===== src/rtl/regfile_wr_arbiter_if.sv =====
// Writeback bus for regfile_wr_arbiter: pipeline request, multi-cycle result
// push, registered register-file write port and FIFO occupancy.
interface regfile_wr_arbiter_if #(
  parameter int DWIDTH = 32,
  parameter int DEPTH  = 2
);
  logic                     pipe_we_i;
  logic [4:0]               pipe_rd_i;
  logic [DWIDTH-1:0]        pipe_data_i;
  logic                     pipe_stall_o;
  logic                     mc_valid_i;
  logic [4:0]               mc_rd_i;
  logic [DWIDTH-1:0]        mc_data_i;
  logic                     mc_ready_o;
  logic                     rf_we_o;
  logic [4:0]               rf_rd_o;
  logic [DWIDTH-1:0]        rf_data_o;
  logic [$clog2(DEPTH):0]   fifo_count_o;

  modport master (
    output pipe_we_i, pipe_rd_i, pipe_data_i, mc_valid_i, mc_rd_i, mc_data_i,
    input  pipe_stall_o, mc_ready_o, rf_we_o, rf_rd_o, rf_data_o, fifo_count_o
  );

  modport slave (
    input  pipe_we_i, pipe_rd_i, pipe_data_i, mc_valid_i, mc_rd_i, mc_data_i,
    output pipe_stall_o, mc_ready_o, rf_we_o, rf_rd_o, rf_data_o, fifo_count_o
  );
endinterface


===== src/rtl/regfile_wr_arbiter.sv =====
// Arbitrates one register-file write port between the pipeline writeback stage
// and a FIFO of multi-cycle results, with bounded starvation of the FIFO head.
module regfile_wr_arbiter #(
  parameter int DWIDTH     = 32,
  parameter int DEPTH      = 2,
  parameter int STARVE_MAX = 4
) (
  input  logic                clk,
  input  logic                rst_n,
  regfile_wr_arbiter_if.slave bus
);
  localparam int AW = $clog2(DEPTH);
  localparam int CW = AW + 1;
  localparam int SW = $clog2(STARVE_MAX + 1);
  localparam logic [CW-1:0] DEPTH_C  = CW'(DEPTH);
  localparam logic [SW-1:0] STARVE_C = SW'(STARVE_MAX);

  typedef struct packed {
    logic [4:0]        rd;
    logic [DWIDTH-1:0] data;
  } entry_t;

  entry_t          mem [DEPTH];
  entry_t          head;
  logic [AW-1:0]   wr_ptr;
  logic [AW-1:0]   rd_ptr;
  logic [CW-1:0]   count;
  logic [SW-1:0]   starve_cnt;
  logic            pipe_req;
  logic            fifo_req;
  logic            fifo_gnt;
  logic            pipe_gnt;
  logic            push;
  logic            pop;

  always_comb begin
    head     = mem[rd_ptr];
    pipe_req = bus.pipe_we_i && (bus.pipe_rd_i != 5'd0);
    fifo_req = (count != '0);
    fifo_gnt = fifo_req && (!pipe_req || (starve_cnt == STARVE_C));
    pipe_gnt = pipe_req && !fifo_gnt;
    pop      = fifo_gnt;
    // Ready comes from the registered count only, so a full FIFO never accepts
    // on the same edge it pops.
    push     = bus.mc_valid_i && (count < DEPTH_C);
  end

  assign bus.mc_ready_o   = (count < DEPTH_C);
  assign bus.pipe_stall_o = pipe_req && fifo_gnt;
  assign bus.fifo_count_o = count;

  always_ff @(posedge clk) begin
    if (push) begin
      mem[wr_ptr] <= '{rd: bus.mc_rd_i, data: bus.mc_data_i};
    end
  end

  always_ff @(posedge clk or negedge rst_n) begin
    if (!rst_n) begin
      wr_ptr     <= '0;
      rd_ptr     <= '0;
      count      <= '0;
      starve_cnt <= '0;
    end else begin
      if (push) wr_ptr <= wr_ptr + 1'b1;
      if (pop)  rd_ptr <= rd_ptr + 1'b1;
      case ({push, pop})
        2'b10:   count <= count + 1'b1;
        2'b01:   count <= count - 1'b1;
        default: count <= count;
      endcase
      if (pop || !fifo_req) begin
        starve_cnt <= '0;
      end else if (pipe_gnt && (starve_cnt != STARVE_C)) begin
        starve_cnt <= starve_cnt + 1'b1;
      end
    end
  end

  // An x0 head is consumed by the grant but never reaches the register file.
  always_ff @(posedge clk or negedge rst_n) begin
    if (!rst_n) begin
      bus.rf_we_o   <= 1'b0;
      bus.rf_rd_o   <= '0;
      bus.rf_data_o <= '0;
    end else if (pipe_gnt) begin
      bus.rf_we_o   <= 1'b1;
      bus.rf_rd_o   <= bus.pipe_rd_i;
      bus.rf_data_o <= bus.pipe_data_i;
    end else if (fifo_gnt && (head.rd != 5'd0)) begin
      bus.rf_we_o   <= 1'b1;
      bus.rf_rd_o   <= head.rd;
      bus.rf_data_o <= head.data;
    end else begin
      bus.rf_we_o   <= 1'b0;
    end
  end
endmodule


===== src/flat_wrapper.sv =====
// flat-port wrapper written by rule: the top's interface ports become plain ports
module regfile_wr_arbiter_flat 
#(
  parameter int DWIDTH     = 32,
  parameter int DEPTH      = 2,
  parameter int STARVE_MAX = 4
)
  (clk, rst_n, bus_pipe_we_i, bus_pipe_rd_i, bus_pipe_data_i, bus_mc_valid_i, bus_mc_rd_i, bus_mc_data_i, bus_pipe_stall_o, bus_mc_ready_o, bus_rf_we_o, bus_rf_rd_o, bus_rf_data_o, bus_fifo_count_o);
  regfile_wr_arbiter_if #(.DWIDTH(DWIDTH), .DEPTH(DEPTH)) bus_i ();
  input  logic clk;
  input  logic rst_n;
  input wire logic [$bits(bus_i.pipe_we_i)-1:0] bus_pipe_we_i;
  input wire logic [$bits(bus_i.pipe_rd_i)-1:0] bus_pipe_rd_i;
  input wire logic [$bits(bus_i.pipe_data_i)-1:0] bus_pipe_data_i;
  input wire logic [$bits(bus_i.mc_valid_i)-1:0] bus_mc_valid_i;
  input wire logic [$bits(bus_i.mc_rd_i)-1:0] bus_mc_rd_i;
  input wire logic [$bits(bus_i.mc_data_i)-1:0] bus_mc_data_i;
  output wire logic [$bits(bus_i.pipe_stall_o)-1:0] bus_pipe_stall_o;
  output wire logic [$bits(bus_i.mc_ready_o)-1:0] bus_mc_ready_o;
  output wire logic [$bits(bus_i.rf_we_o)-1:0] bus_rf_we_o;
  output wire logic [$bits(bus_i.rf_rd_o)-1:0] bus_rf_rd_o;
  output wire logic [$bits(bus_i.rf_data_o)-1:0] bus_rf_data_o;
  output wire logic [$bits(bus_i.fifo_count_o)-1:0] bus_fifo_count_o;
  assign bus_i.pipe_we_i = bus_pipe_we_i;
  assign bus_i.pipe_rd_i = bus_pipe_rd_i;
  assign bus_i.pipe_data_i = bus_pipe_data_i;
  assign bus_i.mc_valid_i = bus_mc_valid_i;
  assign bus_i.mc_rd_i = bus_mc_rd_i;
  assign bus_i.mc_data_i = bus_mc_data_i;
  assign bus_pipe_stall_o = bus_i.pipe_stall_o;
  assign bus_mc_ready_o = bus_i.mc_ready_o;
  assign bus_rf_we_o = bus_i.rf_we_o;
  assign bus_rf_rd_o = bus_i.rf_rd_o;
  assign bus_rf_data_o = bus_i.rf_data_o;
  assign bus_fifo_count_o = bus_i.fifo_count_o;
  regfile_wr_arbiter #(.DWIDTH(DWIDTH), .DEPTH(DEPTH), .STARVE_MAX(STARVE_MAX)) u_core (.clk(clk), .rst_n(rst_n), .bus(bus_i));
endmodule

===== config.mk =====
export PLATFORM = ihp-sg13g2
export DESIGN_NAME = regfile_wr_arbiter_flat
export DESIGN_NICKNAME = d
export VERILOG_FILES = /design/src/rtl/regfile_wr_arbiter_if.sv /design/src/rtl/regfile_wr_arbiter.sv /design/src/flat_wrapper.sv
export SDC_FILE = /design/constraint.sdc
export NUM_CORES = 1
export LEC_CHECK = 0
export BUFFER_PORTS_ARGS = -buffer_cell sg13g2_buf_2
export CAP_MARGIN = 20
export CORE_ASPECT_RATIO = 2
export CORE_MARGIN = 20
export CORE_UTILIZATION = 50
export DETAILED_ROUTE_END_ITERATION = 10
export PLACE_DENSITY = 0.81
export SLEW_MARGIN = 40
export SYNTH_ARGS = -nofsm -noshare
export SYNTH_HDL_FRONTEND = slang
export SYNTH_SLANG_ARGS = --single-unit
export TNS_END_PERCENT = 50

===== constraint.sdc =====
create_clock -name clk -period 1.5 [get_ports clk]
set_input_delay 0.075 -clock clk [delete_from_list [all_inputs] [get_ports clk]]
set_output_delay 0.075 -clock clk [all_outputs]
set_load 0.1 [all_outputs]

Word level (Yosys, flattened, before mapping)
Memory sizes are Yosys's and may differ from the RTL's.
Index checks and enable logic that the tools add are counted.
- memories: 1
- bits of input ports: 78
- logic and storage cells: 47
- flip-flop bits (word level): 45
- RAM bits: 74
- reductions and logical operators: 18
- $add $sub $neg: 5
- multiplexer cells: 11
- eq/ne operators: 4
- order comparisons: 1
- memories (memory ; depth ; width ; rd ports ; clocked after memory_dff ; wr ports ; line ; source):
    u_core.mem ; 2 ; 37 ; 1 ; 0 ; 1 ; regfile_wr_arbiter.sv:23 ; entry_t mem [DEPTH];
- operator list (kind ; count):
    $mux W32 ; 2
    $mux W5 ; 2
    $reduce_bool A5 Y1 ; 2
    $reduce_bool A2 Y1 ; 4
    $logic_and A1 B1 Y1 ; 7
    $mux W3 ; 2
    $mux W1 ; 4
    $pmux W2 S2 ; 1
    $add A3 B1 Y3 const B ; 1
    $eq A3 B3 Y1 const B ; 1
    $logic_not A1 Y1 ; 3
    $ne A3 B3 Y1 const B ; 1
    $add A1 B1 Y1 const B ; 2
    $add A2 B1 Y2 const B ; 1
    $eq A2 B1 Y1 const B ; 1
    $eq A2 B2 Y1 const B ; 1
    $logic_or A1 B1 Y1 ; 2
    $lt A2 B2 Y1 const B ; 1
    $sub A2 B1 Y2 const B ; 1

Logic depth before layout (Yosys ltp)
Gate-level depths: netlist of the first run.
- depth in word-level cells: 10
- mapped depth: 9
- depth with buffers taken out: 5

Least setup slack after synthesis of the first run
No wires, ideal clock.
- path kind: register -> register
- from: register u_core.count[1] (netlist: u_core.bus.fifo_count_o[1])
- to: memory u_core.mem[0][33] (netlist name)
- required time: 1.378 ns
- setup time: 0.122 ns
- cell stages (with the launch flop): 7
- arrival: 1.629 ns
- slack: -0.251 ns
- cells stage by stage: dfrbpq_1 -> inv_1 -> nand2_1 -> nor2_1 -> buf_4 -> buf_2 -> mux2_1
- longest elaborated chain between the ends: 4
- ends and longest elaborated chain (element ; line ; source):
    from (decl) ; regfile_wr_arbiter.sv:27 ; logic [CW-1:0] count;
    from (signal assigned) ; regfile_wr_arbiter.sv:68 ; 2'b10: count <= count + 1'b1;
    from (signal assigned) ; regfile_wr_arbiter.sv:69 ; 2'b01: count <= count - 1'b1;
    from (signal assigned) ; regfile_wr_arbiter.sv:70 ; default: count <= count;
    $lt A2 B2 Y1 ; n/a ;
    net bus_mc_ready_o ; flat_wrapper.sv:19 ; output wire logic [$bits(bus_i.mc_ready_o)-1:0] bus_mc_ready_o;
    $logic_and A1 B1 Y1 ; regfile_wr_arbiter.sv:45 ; push = bus.mc_valid_i && (count < DEPTH_C);
    $mux W1 ; regfile_wr_arbiter.sv:53 ; if (push) begin
    $mux W1 (not written as such) ; regfile_wr_arbiter.sv:54 ; mem[wr_ptr] <= '{rd: bus.mc_rd_i, data: bus.mc_data_i};
    to (decl) ; regfile_wr_arbiter.sv:23 ;
The timed path passes the listed nets, and every way through them passes these cells.

Final worst setup path of the first run
- from: register u_core.rd_ptr
- to: register, netlist name u_core.bus.rf_data_o[0]
- longest elaborated chain between the ends: 4
- elaborated cells between the ends (all ways): 6
- those cells by class: mux (2); reduce/logical (3); memory (1)
- ends and longest elaborated chain (element ; line ; source):
    from (decl) ; regfile_wr_arbiter.sv:26 ; logic [AW-1:0] rd_ptr;
    from (signal assigned) ; regfile_wr_arbiter.sv:66 ; if (pop) rd_ptr <= rd_ptr + 1'b1;
    $mem_v2 Z2 W37 * ; n/a ;
    $reduce_bool A5 Y1 ; regfile_wr_arbiter.sv:90 ; end else if (fifo_gnt && (head.rd != 5'd0)) begin
    $logic_and A1 B1 Y1 ; regfile_wr_arbiter.sv:90 ;
    $reduce_bool A2 Y1 (no source line) ; n/a ;
Every way passes the cells marked *; elsewhere a longest branch is shown, timed or not. The select of a mux whose other input is x is not followed.
A chain may end at the register's enable or synchronous reset.

==> results.md, run 1 <==
* LEAKAGE at 471 nW
* Hold Fails Final Rpt at 0
* Vias per cell at 5.42
* Die height at 240 um
* Overflow after GRT at 0
* R2R setup slack at 0.09 ns
* Worst hold-check path type: input pin to flip-flop
* Required time worst endpoint at 1.74 ns
* Initial core utilization at 0.511
* Setup TNS Final at 0 ns
* Synth top area cells: dfrbpq_1, mux2_1, buf_16
* Root Driver: buf_8
* CP endpoint kind: flip-flop
* Detailed-router iteration count before antenna repair at 4
* Hold Crit Start: bus_pipe_we_i
* First-pass GRT wire length at 32800 um
* Metal3 WL post-DR at 7880 um
* Max Root-Sink Buffers at 3
* ANT nets after route at 0
* Clock Sink Count at 119
* Routability cong. at 0.534
* P&R area growth vs syn at 44.5%
* Vias at 3921
* DR WL/cell at 29.8 um
* Tap cells at 0
* Max-fanout violation count at 1
* Status: complete, but fails checks
* Final Cell Area at 14400 um^2
* Crit start category: flip-flop
* Post-synthesis mux area share at 0.336
* Fmax at 709 MHz
* FP Rows at 52
* HPWL Detailed at 15200 um
* Yosys reg bits at 119
* Main combinational cell family by area after synthesis: multiplexers
* Synth Warn # at 1
* DRC at 0
* Clock Skew at 0.00661 ns
* DP Cell Count at 582
* Worst EP arrival at 1.65 ns
* Fin cells at 723
* XOR/XNOR share of the synthesized area at 0.00436
* Worst skew pair latency at 0.36 ns
* Iteration-0 DRC Markers at 177
* Metal4 Routed Length at 555 um
* Setup WS pre-CTS at 0.0405 ns
* Share of cells above drive strength 1 at 0.260
* Die X at 140 um
* RSZ-0062 raised after global routing: no
* Final period util at 0.940
* Failing checks: max-fanout violations
* Post-Syn Area at 9980 um^2
* Worst-path fanout max at 7
* Initial antenna violation count at 0
* Compound-cell area share of the yosys netlist at 0.00836
* Routed WL at 21500 um
* Post-DP Area at 11500 um^2
* Worst rel slew slack at 0.842
* R2r endpoint: u_core.bus.rf_data_o[0]$_DFFE_PN0P_
* Hold EP: u_core.starve_cnt[0]$_DFF_PN0_
* Most used cell, CP: mux2_1
* Uppermost routed layer: Metal5
* Final min period at 1.41 ns
* # setup viols final at 0
* Number of buffers created by CTS at 49
* Worst hold stages at 4
* Area share of the largest cell type after synthesis at 0.584
* Input/output buffers at 119
* Vias in the first global route at 4280
* Synthesized-area fraction occupied by and/or/nand/nor cells at 0.0253
* GR Util All Layers at 0.0892
* CP Cell Sequence: nor2b_2 -> a22oi_1 -> o21ai_1 -> buf_4 -> buf_1 -> mux2_1 -> mux2_1
* Slowest stage delay, CP at 0.24 ns
* Final WS setup at 0.0904 ns
* Synth area leader: dfrbpq_1
* R2R Path Start: u_core.rd_ptr$_DFFE_PN0P_
* Worst-margin pin slew at 0.396 ns
* Maxcap violations at 0
* CTS tree: built
* Pwr dens at 1240 nW/um^2
* Core footprint at 19500 um^2
* Cells after Synth at 371
* Final nets at 794
* Die area at 33500 um^2
* Slowest CP cell: dfrbpq_1
* WL Metal2 at 13100 um
* R2R cell count at 7
* Pins Over Slew Limit at 0
* Netlist cell types at 27
* Largest net degree at the start of global routing at 17
* CP Class: flip-flop to flip-flop
* # diodes at 0
* Clk slew on worst S/H paths at 0.02 ns
* I/O Pins at 120
* Sequential-to-total area share from yosys stat at 0.584
* Avg Cell Area, Syn at 26.9 um^2
* H-tree depth at 5
* Peak supply drop at 0.0200 V
power by group:
group / total, mW / switching [mW] / internal (mW)
Sequential: 7.11 / 0.620 / 6.49
Combinational: 6.30 / 3.44 / 2.86
Clock: 4.41 / 1.24 / 3.17
placed cells by master (no fill, tap or decap), drive strengths merged, types with 4 or more instances in the layout:
| cell | count |
|---|---|
| dlygate4sd3 | 76 |
| buf | 216 |
| tiehi | 74 |
| dfrbpq | 119 |
| nor2 | 11 |
| nor2b | 4 |
| mux2 | 185 |
| inv | 13 |
worst max-delay path: cells and delay by family (launching register included):
| family | cells | cell delay (ns) |
|---|---|---|
| muxes | 2 | 0.31 |
| buffers and inverters | 2 | 0.32 |
| and+or+nand+nor | 1 | 0.15 |
| AOI/OAI and AO/OA | 2 | 0.26 |
| DFF | 1 | 0.24 |
registers in the layout, indices dropped and copies added (netlist names):
register and count:
u_core.wr_ptr 1, u_core.starve_cnt 3, u_core.bus.rf_rd_o 5, u_core.rd_ptr 1, u_core.bus.rf_we_o 1, u_core.mem 74, u_core.bus.fifo_count_o 2, u_core.bus.rf_data_o 32
worst max path at each step:
stage,to,startpoint,slack [ns],cells past startpoint
finish,u_core.bus.rf_data_o[0]$_DFFE_PN0P_,u_core.rd_ptr$_DFFE_PN0P_,0.09,7
global route,u_core.bus.rf_data_o[25]$_DFFE_PN0P_,u_core.rd_ptr$_DFFE_PN0P_,0.007,7
CTS,u_core.bus.rf_data_o[30]$_DFFE_PN0P_,u_core.rd_ptr$_DFFE_PN0P_,0.03,7
detailed placement,u_core.bus.rf_data_o[30]$_DFFE_PN0P_,u_core.rd_ptr$_DFFE_PN0P_,0.04,7
global placement,u_core.bus.rf_data_o[30]$_DFFE_PN0P_,u_core.rd_ptr$_DFFE_PN0P_,0.11,7
floorplan,bus_pipe_stall_o,u_core.bus.fifo_count_o[1]$_DFFE_PN0P_,0.02,3
per-stage QoR:
stage / power [mW] / utilization / hold slack (ns)
2_1_floorplan: 12.2 / - / 0.171
3_3_place_gp: 13.0 / 0.591 / 0.258
3_5_place_dp: 13.2 / 0.591 / 0.266
4_1_cts: 17.7 / 0.734 / 0.0121
5_1_grt: 18.5 / 0.738 / 0.0244
6_report: 17.8 / 0.738 / 0.0355
cell type report:
cell class,count,area [um^2]
Clock buffer,49,1500
Tie cell,74,537
Clock inverter,9,49.0
Inverter,4,27.2
Timing Repair Buffer,243,2720
Fill cell,746,5110
Multi-Input combinational cell,225,3750
Sequential cell,119,5830
routing by layer:
layer,vias up,track usage
Metal1,2059,-
Metal2,1793,0.257
Metal3,67,0.113
Metal4,2,0.00496
Metal5,-,0
what timing repair did:
item | 4_1_cts | 5_1_grt
setup endpoints to repair | 0 | 24
setup buffers | 0 | 7
hold endpoints to repair | 117 | 0
hold buffers | 76 | 0
resized for setup | 0 | 4
cells by family after synthesis:
kind of cell / after synthesis
compound gates: 8
xor+xnor: 3
buf+inv: 26
flops: 119
mux: 185
other cells: 1
simple gates: 29
synthesized netlist by cell type:
cell and count:
a21o_1 1, a21oi_1 2, a221oi_1 1, a22oi_1 1, and2_1 1, buf_1 3, buf_16 3, buf_2 8
buf_4 4, buf_8 4, dfrbpq_1 119, inv_1 4, mux2_1 185, nand2_1 3, nand2b_1 2, nand3_1 2
nor2_1 10, nor2_2 1, nor2b_1 2, nor2b_2 2, nor3_1 3, nor4_1 2, o21ai_1 3, or2_1 1
tiehi 1, xnor2_1 2, xor2_1 1
(Power assumes the default switching activity.)
==> run 2, diff against run 1 <==
--- a/constraint.sdc
+++ b/constraint.sdc
@@ -3,2 +3,2 @@
 set_output_delay 0.075 -clock clk [all_outputs]
-set_load 0.1 [all_outputs]
+set_load 0.02 [all_outputs]
==> run 2 against run 1 <==
Non-clock buffer count fell by 4. Clock-buffer cell count stayed put. Register-to-register slack improved by 0.02 ns. Sequential power about the same. Critical path depth stayed put. Clock skew grew 0.0045 ns. Power decreased by 9.3%. First-iteration DRC count grew 6.2%. Routed wire length decreased by 0.39%. Largest cell class unchanged. The flow still finishes with violations (max-fanout violations). Critical path type unchanged. Sequential cell count is the same. Worst hold slack improved by 0.23 ns. Fmax increased by 1.3%.
==> results.md, run 2 (same netlist as run 1, synthesis figures left out) <==
* DP Cell Count at 584
* Pint at 12.5 mW
* Pwr dens at 1120 nW/um^2
* Core footprint at 19500 um^2
* Final WS setup at 0.109 ns
* Setup TNS Final at 0 ns
* Fmax at 719 MHz
* Top Registers: u_core.mem (74), u_core.bus.rf_data_o (32), u_core.bus.rf_rd_o (5)
* Vias per cell at 5.47
* Largest net degree at the start of global routing at 17
* Detailed-router iteration count before antenna repair at 4
* Biggest register: u_core.mem
* Share of cells above drive strength 1 at 0.256
* Psw at 3.70 mW
* FILL cells at 747
* Overflow after GRT at 0
* Tap cells at 0
* Fin cells at 719
* CP Class: flip-flop to flip-flop
* Net Sw Frac at 0.229
* LEAKAGE at 471 nW
* Worst EP arrival at 1.63 ns
* P&R area growth vs syn at 44.2%
* Required time worst endpoint at 1.74 ns
* Most common cell after layout, fill and taps aside: mux2_1
* Pins Over Slew Limit at 0
* Final min period at 1.39 ns
* CP Cell Sequence: nor2b_2 -> a22oi_1 -> o21ai_1 -> buf_2 -> buf_2 -> mux2_1 -> mux2_1
* Worst rel slew slack at 0.841
* HPWL Detailed at 15400 um
* Logic gate share of total power at 0.288
* Max-fanout violation count at 1
* Peak supply drop at 0.00942 V
* First-pass GRT wire length at 32500 um
* Number of buffers created by CTS at 49
* ANT nets after route at 0
* Commonest non-fill, non-tap cells in the layout: mux2_1, buf_2, dfrbpq_1, dlygate4sd3_1, tiehi
* Max Root-Sink Buffers at 3
* Slowest CP cell: dfrbpq_1
* DR WL/cell at 29.8 um
* DRC at 0
* FP Rows at 52
* Worst hold-check path type: input pin to flip-flop
* Die area at 33500 um^2
* Final nets at 790
* Final core utilization at 0.737
* Clock Skew at 0.0111 ns
* CP endpoint kind: flip-flop
* Iteration-0 DRC Markers at 188
* Worst-path fanout max at 8
* Slowest stage delay, CP at 0.25 ns
* Hold Fails Final Rpt at 0
* Routed WL at 21400 um
* # diodes at 0
* CTS tree: built
* Final period util at 0.928
* RSZ-0062 raised after global routing: no
* Initial antenna violation count at 0
* H-tree depth at 5
* Maxcap violations at 0
* Seq pwr share at 0.440
* Vias in the first global route at 4328
* Final hold slack at 0.265 ns
* Clock Sink Count at 119
* Clock power frac at 0.272
* Root Driver: buf_8
* Setup WS pre-CTS at 0.140 ns
* Status: complete, but fails checks
* GR Util All Layers at 0.0899
* Input/output buffers at 119
* R2R setup slack at 0.11 ns
* Routability cong. at 0.539
* Vias at 3935
* Initial core utilization at 0.511
* Metal4 Routed Length at 750 um
* Crit start category: flip-flop
* Die height at 240 um
* Postcts setup bufs at 0
* # setup viols final at 0
* I/O Pins at 120
* Failing checks: max-fanout violations
* Post-cts repair resize count at 0
* Die X at 140 um
* Metal3 WL post-DR at 8040 um
* Largest register FFs at 74
* Worst skew pair latency at 0.37 ns
* Clk slew on worst S/H paths at 0.03 ns
* Worst-margin pin slew at 0.399 ns
* WL Metal2 at 12600 um
run 2: cell types whose count changed in the layout (fill, tap and decap cells not counted), sizes merged:
cell	change
dlygate4sd3	+1
buf	-5
run 2: worst paths after layout:
check,from,endpoint,depth (start not counted)
setup / recovery,u_core.rd_ptr$_DFFE_PN0P_,u_core.bus.rf_data_o[20]$_DFFE_PN0P_,7
hold / removal,bus_pipe_data_i[18],u_core.bus.rf_data_o[18]$_DFFE_PN0P_,3
setup reg to reg,u_core.rd_ptr$_DFFE_PN0P_,u_core.bus.rf_data_o[20]$_DFFE_PN0P_,7
hold reg to reg,u_core.wr_ptr$_DFFE_PN0P_,u_core.wr_ptr$_DFFE_PN0P_,1
max in group asynchronous,rst_n,u_core.bus.rf_data_o[13]$_DFFE_PN0P_,4
min in group asynchronous,rst_n,u_core.bus.rf_rd_o[0]$_DFFE_PN0P_,2
run 2: power by group through the flow:
stage | registers, mW | logic (mW) | clock network, mW
floorplan | 7.21 | 3.38 | 0
CTS | 7.11 | 4.66 | 4.42
detailed placement | 7.12 | 4.49 | 0
global route | 7.25 | 5.00 | 4.59
finish | 7.11 | 4.65 | 4.40
global placement | 7.04 | 4.35 | 0
run 2: timing repair:
action	4_1_cts	5_1_grt
hold buffers	77	0
endpoints found under the hold margin	121	0
setup endpoints to repair	0	0
run 2: layer usage:
layer   share of wire  up-vias  global-route usage
Metal5              0        -                   0
Metal4          0.035        2             0.00564
Metal3           0.37       87               0.118
Metal2           0.59     1797               0.253
Metal1              -     2049                   -
run 2: stage by stage:
stage          power (mW)  cell area [um^2]
2_1_floorplan        10.6             10500
3_3_place_gp         11.4             11600
3_5_place_dp         11.6             11600
4_1_cts              16.2             14400
5_1_grt              16.8             14400
6_report             16.2             14400
run 2: layout make-up:
cell class | count | area [um^2] | area share
timing repair buffer | 239 | 2710 | 0.188
sequential | 119 | 5830 | 0.405
multi-input combinational | 225 | 3740 | 0.260
inverter | 4 | 21.8 | 0.00151
tie | 74 | 537 | 0.0373
clock inverter | 9 | 49.0 | 0.00341
clock buffer | 49 | 1500 | 0.105
run 2: critical path: cells and delay by family, from the launching register on:
kind | cells | cell delay (ns)
multiplexers | 2 | 0.32
flip-flops | 1 | 0.25
AO/OA/AOI/OAI | 2 | 0.21
buffers and inverters | 2 | 0.35
AND/OR/NAND/NOR | 1 | 0.15
==> run 3, diff against run 2 <==
- RECOVER_POWER: unset -> 50
==> run 3 against run 2 <==
The flow still finishes with violations (max-fanout violations). Power down 0.77%. Global-route usage unchanged. Sequential power about the same. Clock power about the same. Cell count unchanged. Register-to-register slack about the same. Routed wire length down 0.26%. Largest cell class unchanged. Critical path depth unchanged. Worst hold slack worse by 0.0020 ns. Sequential share of layout area up 0.23 points. First-iteration DRC count down 17%. Clock-buffer cell count unchanged.
==> results.md, run 3 (same netlist as run 1, synthesis figures left out) <==
* Status: complete, but fails checks
* Failing checks: max-fanout violations
* First-pass GRT wire length at 32500 um
* HPWL Detailed at 15400 um
* Clock power frac at 0.275
* Metal3 WL post-DR at 8030 um
* Clock Sink Count at 119
* Most common cell after layout, fill and taps aside: mux2_1
* DR WL/cell at 29.7 um
* Worst rel slew slack at 0.844
* Tap cells at 0
* WL Metal2 at 12600 um
* Number of buffers created by CTS at 49
* Worst-path fanout max at 8
* Final period util at 0.922
* Overflow after GRT at 0
* Iteration-0 DRC Markers at 156
* ANT nets after route at 0
* Final min period at 1.38 ns
* Metal4 Routed Length at 740 um
* Die area at 33500 um^2
* Post-cts repair resize count at 0
* Net Sw Frac at 0.230
* Vias in the first global route at 4328
* Max-fanout violation count at 1
* # setup viols final at 0
* Top Registers: u_core.mem (74), u_core.bus.rf_data_o (32), u_core.bus.rf_rd_o (5)
* Hold_buf cts at 77
* Pins Over Slew Limit at 0
* P&R area growth vs syn at 43.4%
* CP endpoint kind: flip-flop
* Hold Fails Final Rpt at 0
* Share of cells above drive strength 1 at 0.193
* Power, Total at 16.0 mW
* Initial antenna violation count at 0
* Pint at 12.3 mW
* Seq pwr share at 0.443
* Worst skew pair latency at 0.37 ns
* Max Root-Sink Buffers at 3
* Required time worst endpoint at 1.74 ns
* Routed WL at 21400 um
* Worst-margin pin slew at 0.391 ns
* GR Util All Layers at 0.0899
* Postcts setup bufs at 0
* Clock Skew at 0.0117 ns
* Core footprint at 19500 um^2
* Vias at 3973
* Fmax at 723 MHz
* Vias per cell at 5.53
* H-tree depth at 5
* Die height at 240 um
* Post-DP Area at 11600 um^2
* Biggest register: u_core.mem
* Largest register FFs at 74
* Clk slew on worst S/H paths at 0.02 ns
* Pwr dens at 1120 nW/um^2
* Die X at 140 um
* Setup TNS Final at 0 ns
* Logic gate share of total power at 0.282
* RSZ-0062 raised after global routing: no
* I/O Pins at 120
* Commonest non-fill, non-tap cells in the layout: mux2_1, dfrbpq_1, buf_2, dlygate4sd3_1, buf_1
* Largest net degree at the start of global routing at 17
* LEAKAGE at 469 nW
* CTS tree: built
* Psw at 3.69 mW
* Initial core utilization at 0.511
* Detailed-router iteration count before antenna repair at 4
* Input/output buffers at 119
* FP Rows at 52
* Worst hold-check path type: input pin to flip-flop
* Final nets at 790
* Final Cell Area at 14300 um^2
* CP Class: flip-flop to flip-flop
* # diodes at 0
* Root Driver: buf_8
* Maxcap violations at 0
* DRC at 0
* Peak supply drop at 0.00944 V
* Worst EP arrival at 1.63 ns
* Crit start category: flip-flop
* Routability cong. at 0.539
[run 3: cell types whose count changed in the layout (fill, tap and decap cells not counted)]
cell / change
buf_2: -45
buf_1: +45
[run 3: power by group through the flow]
| stage | registers (mW) | logic, mW | clock network, mW |
|---|---|---|---|
| 6_report | 7.11 | 4.53 | 4.40 |
| 3_5_place_dp | 7.12 | 4.49 | 0 |
| 4_1_cts | 7.11 | 4.66 | 4.42 |
| 5_1_grt | 7.24 | 4.89 | 4.59 |
| 2_1_floorplan | 7.21 | 3.38 | 0 |
| 3_3_place_gp | 7.04 | 4.35 | 0 |
[run 3: area by class of cell]
| type | count | area [um^2] |
|---|---|---|
| timing repair buffer | 239 | 2630 |
| tie | 74 | 537 |
| clock inverter | 9 | 49.0 |
| sequential | 119 | 5830 |
| multi-input combinational | 225 | 3740 |
| inverter | 4 | 21.8 |
| fill | 781 | 5230 |
| clock buffer | 49 | 1500 |
[run 3: path summary, 6_finish.rpt]
kind | end | startpoint | cells past startpoint | slack, ns
hold reg to reg | u_core.wr_ptr$_DFFE_PN0P_ | u_core.wr_ptr$_DFFE_PN0P_ | 1 | 0.30
max in group asynchronous | u_core.bus.rf_data_o[13]$_DFFE_PN0P_ | rst_n | 4 | 0.49
hold / removal | u_core.bus.rf_data_o[18]$_DFFE_PN0P_ | bus_pipe_data_i[18] | 3 | 0.26
setup / recovery | u_core.bus.rf_data_o[17]$_DFFE_PN0P_ | u_core.rd_ptr$_DFFE_PN0P_ | 7 | 0.12
min in group asynchronous | u_core.bus.rf_rd_o[0]$_DFFE_PN0P_ | rst_n | 2 | 0.42
setup reg to reg | u_core.bus.rf_data_o[17]$_DFFE_PN0P_ | u_core.rd_ptr$_DFFE_PN0P_ | 7 | 0.12
[run 3: critical path, stage by stage (launching register included)]
cell,delay [ns]
dfrbpq_1,0.25
nor2b_2,0.15
a22oi_1,0.08
o21ai_1,0.13
buf_2,0.18
buf_1,0.17
mux2_1,0.20
mux2_1,0.11
[run 3: metrics by stage]
stage               cells   util  worst slack, ns  hold WS, ns
finish                719  0.732            0.117        0.263
floorplan             444      -            0.332        0.171
global placement      584  0.593            0.179        0.256
detailed placement    584  0.593            0.140        0.263
CTS                   719  0.737            0.114        0.245
global route          719  0.732          0.00478        0.234
[run 3: per-layer routing]
layer / GRT usage / part of all wire
Metal3: 0.118 / 0.38
Metal4: 0.00564 / 0.035
Metal5: 0 / 0.000094
Metal2: 0.253 / 0.59
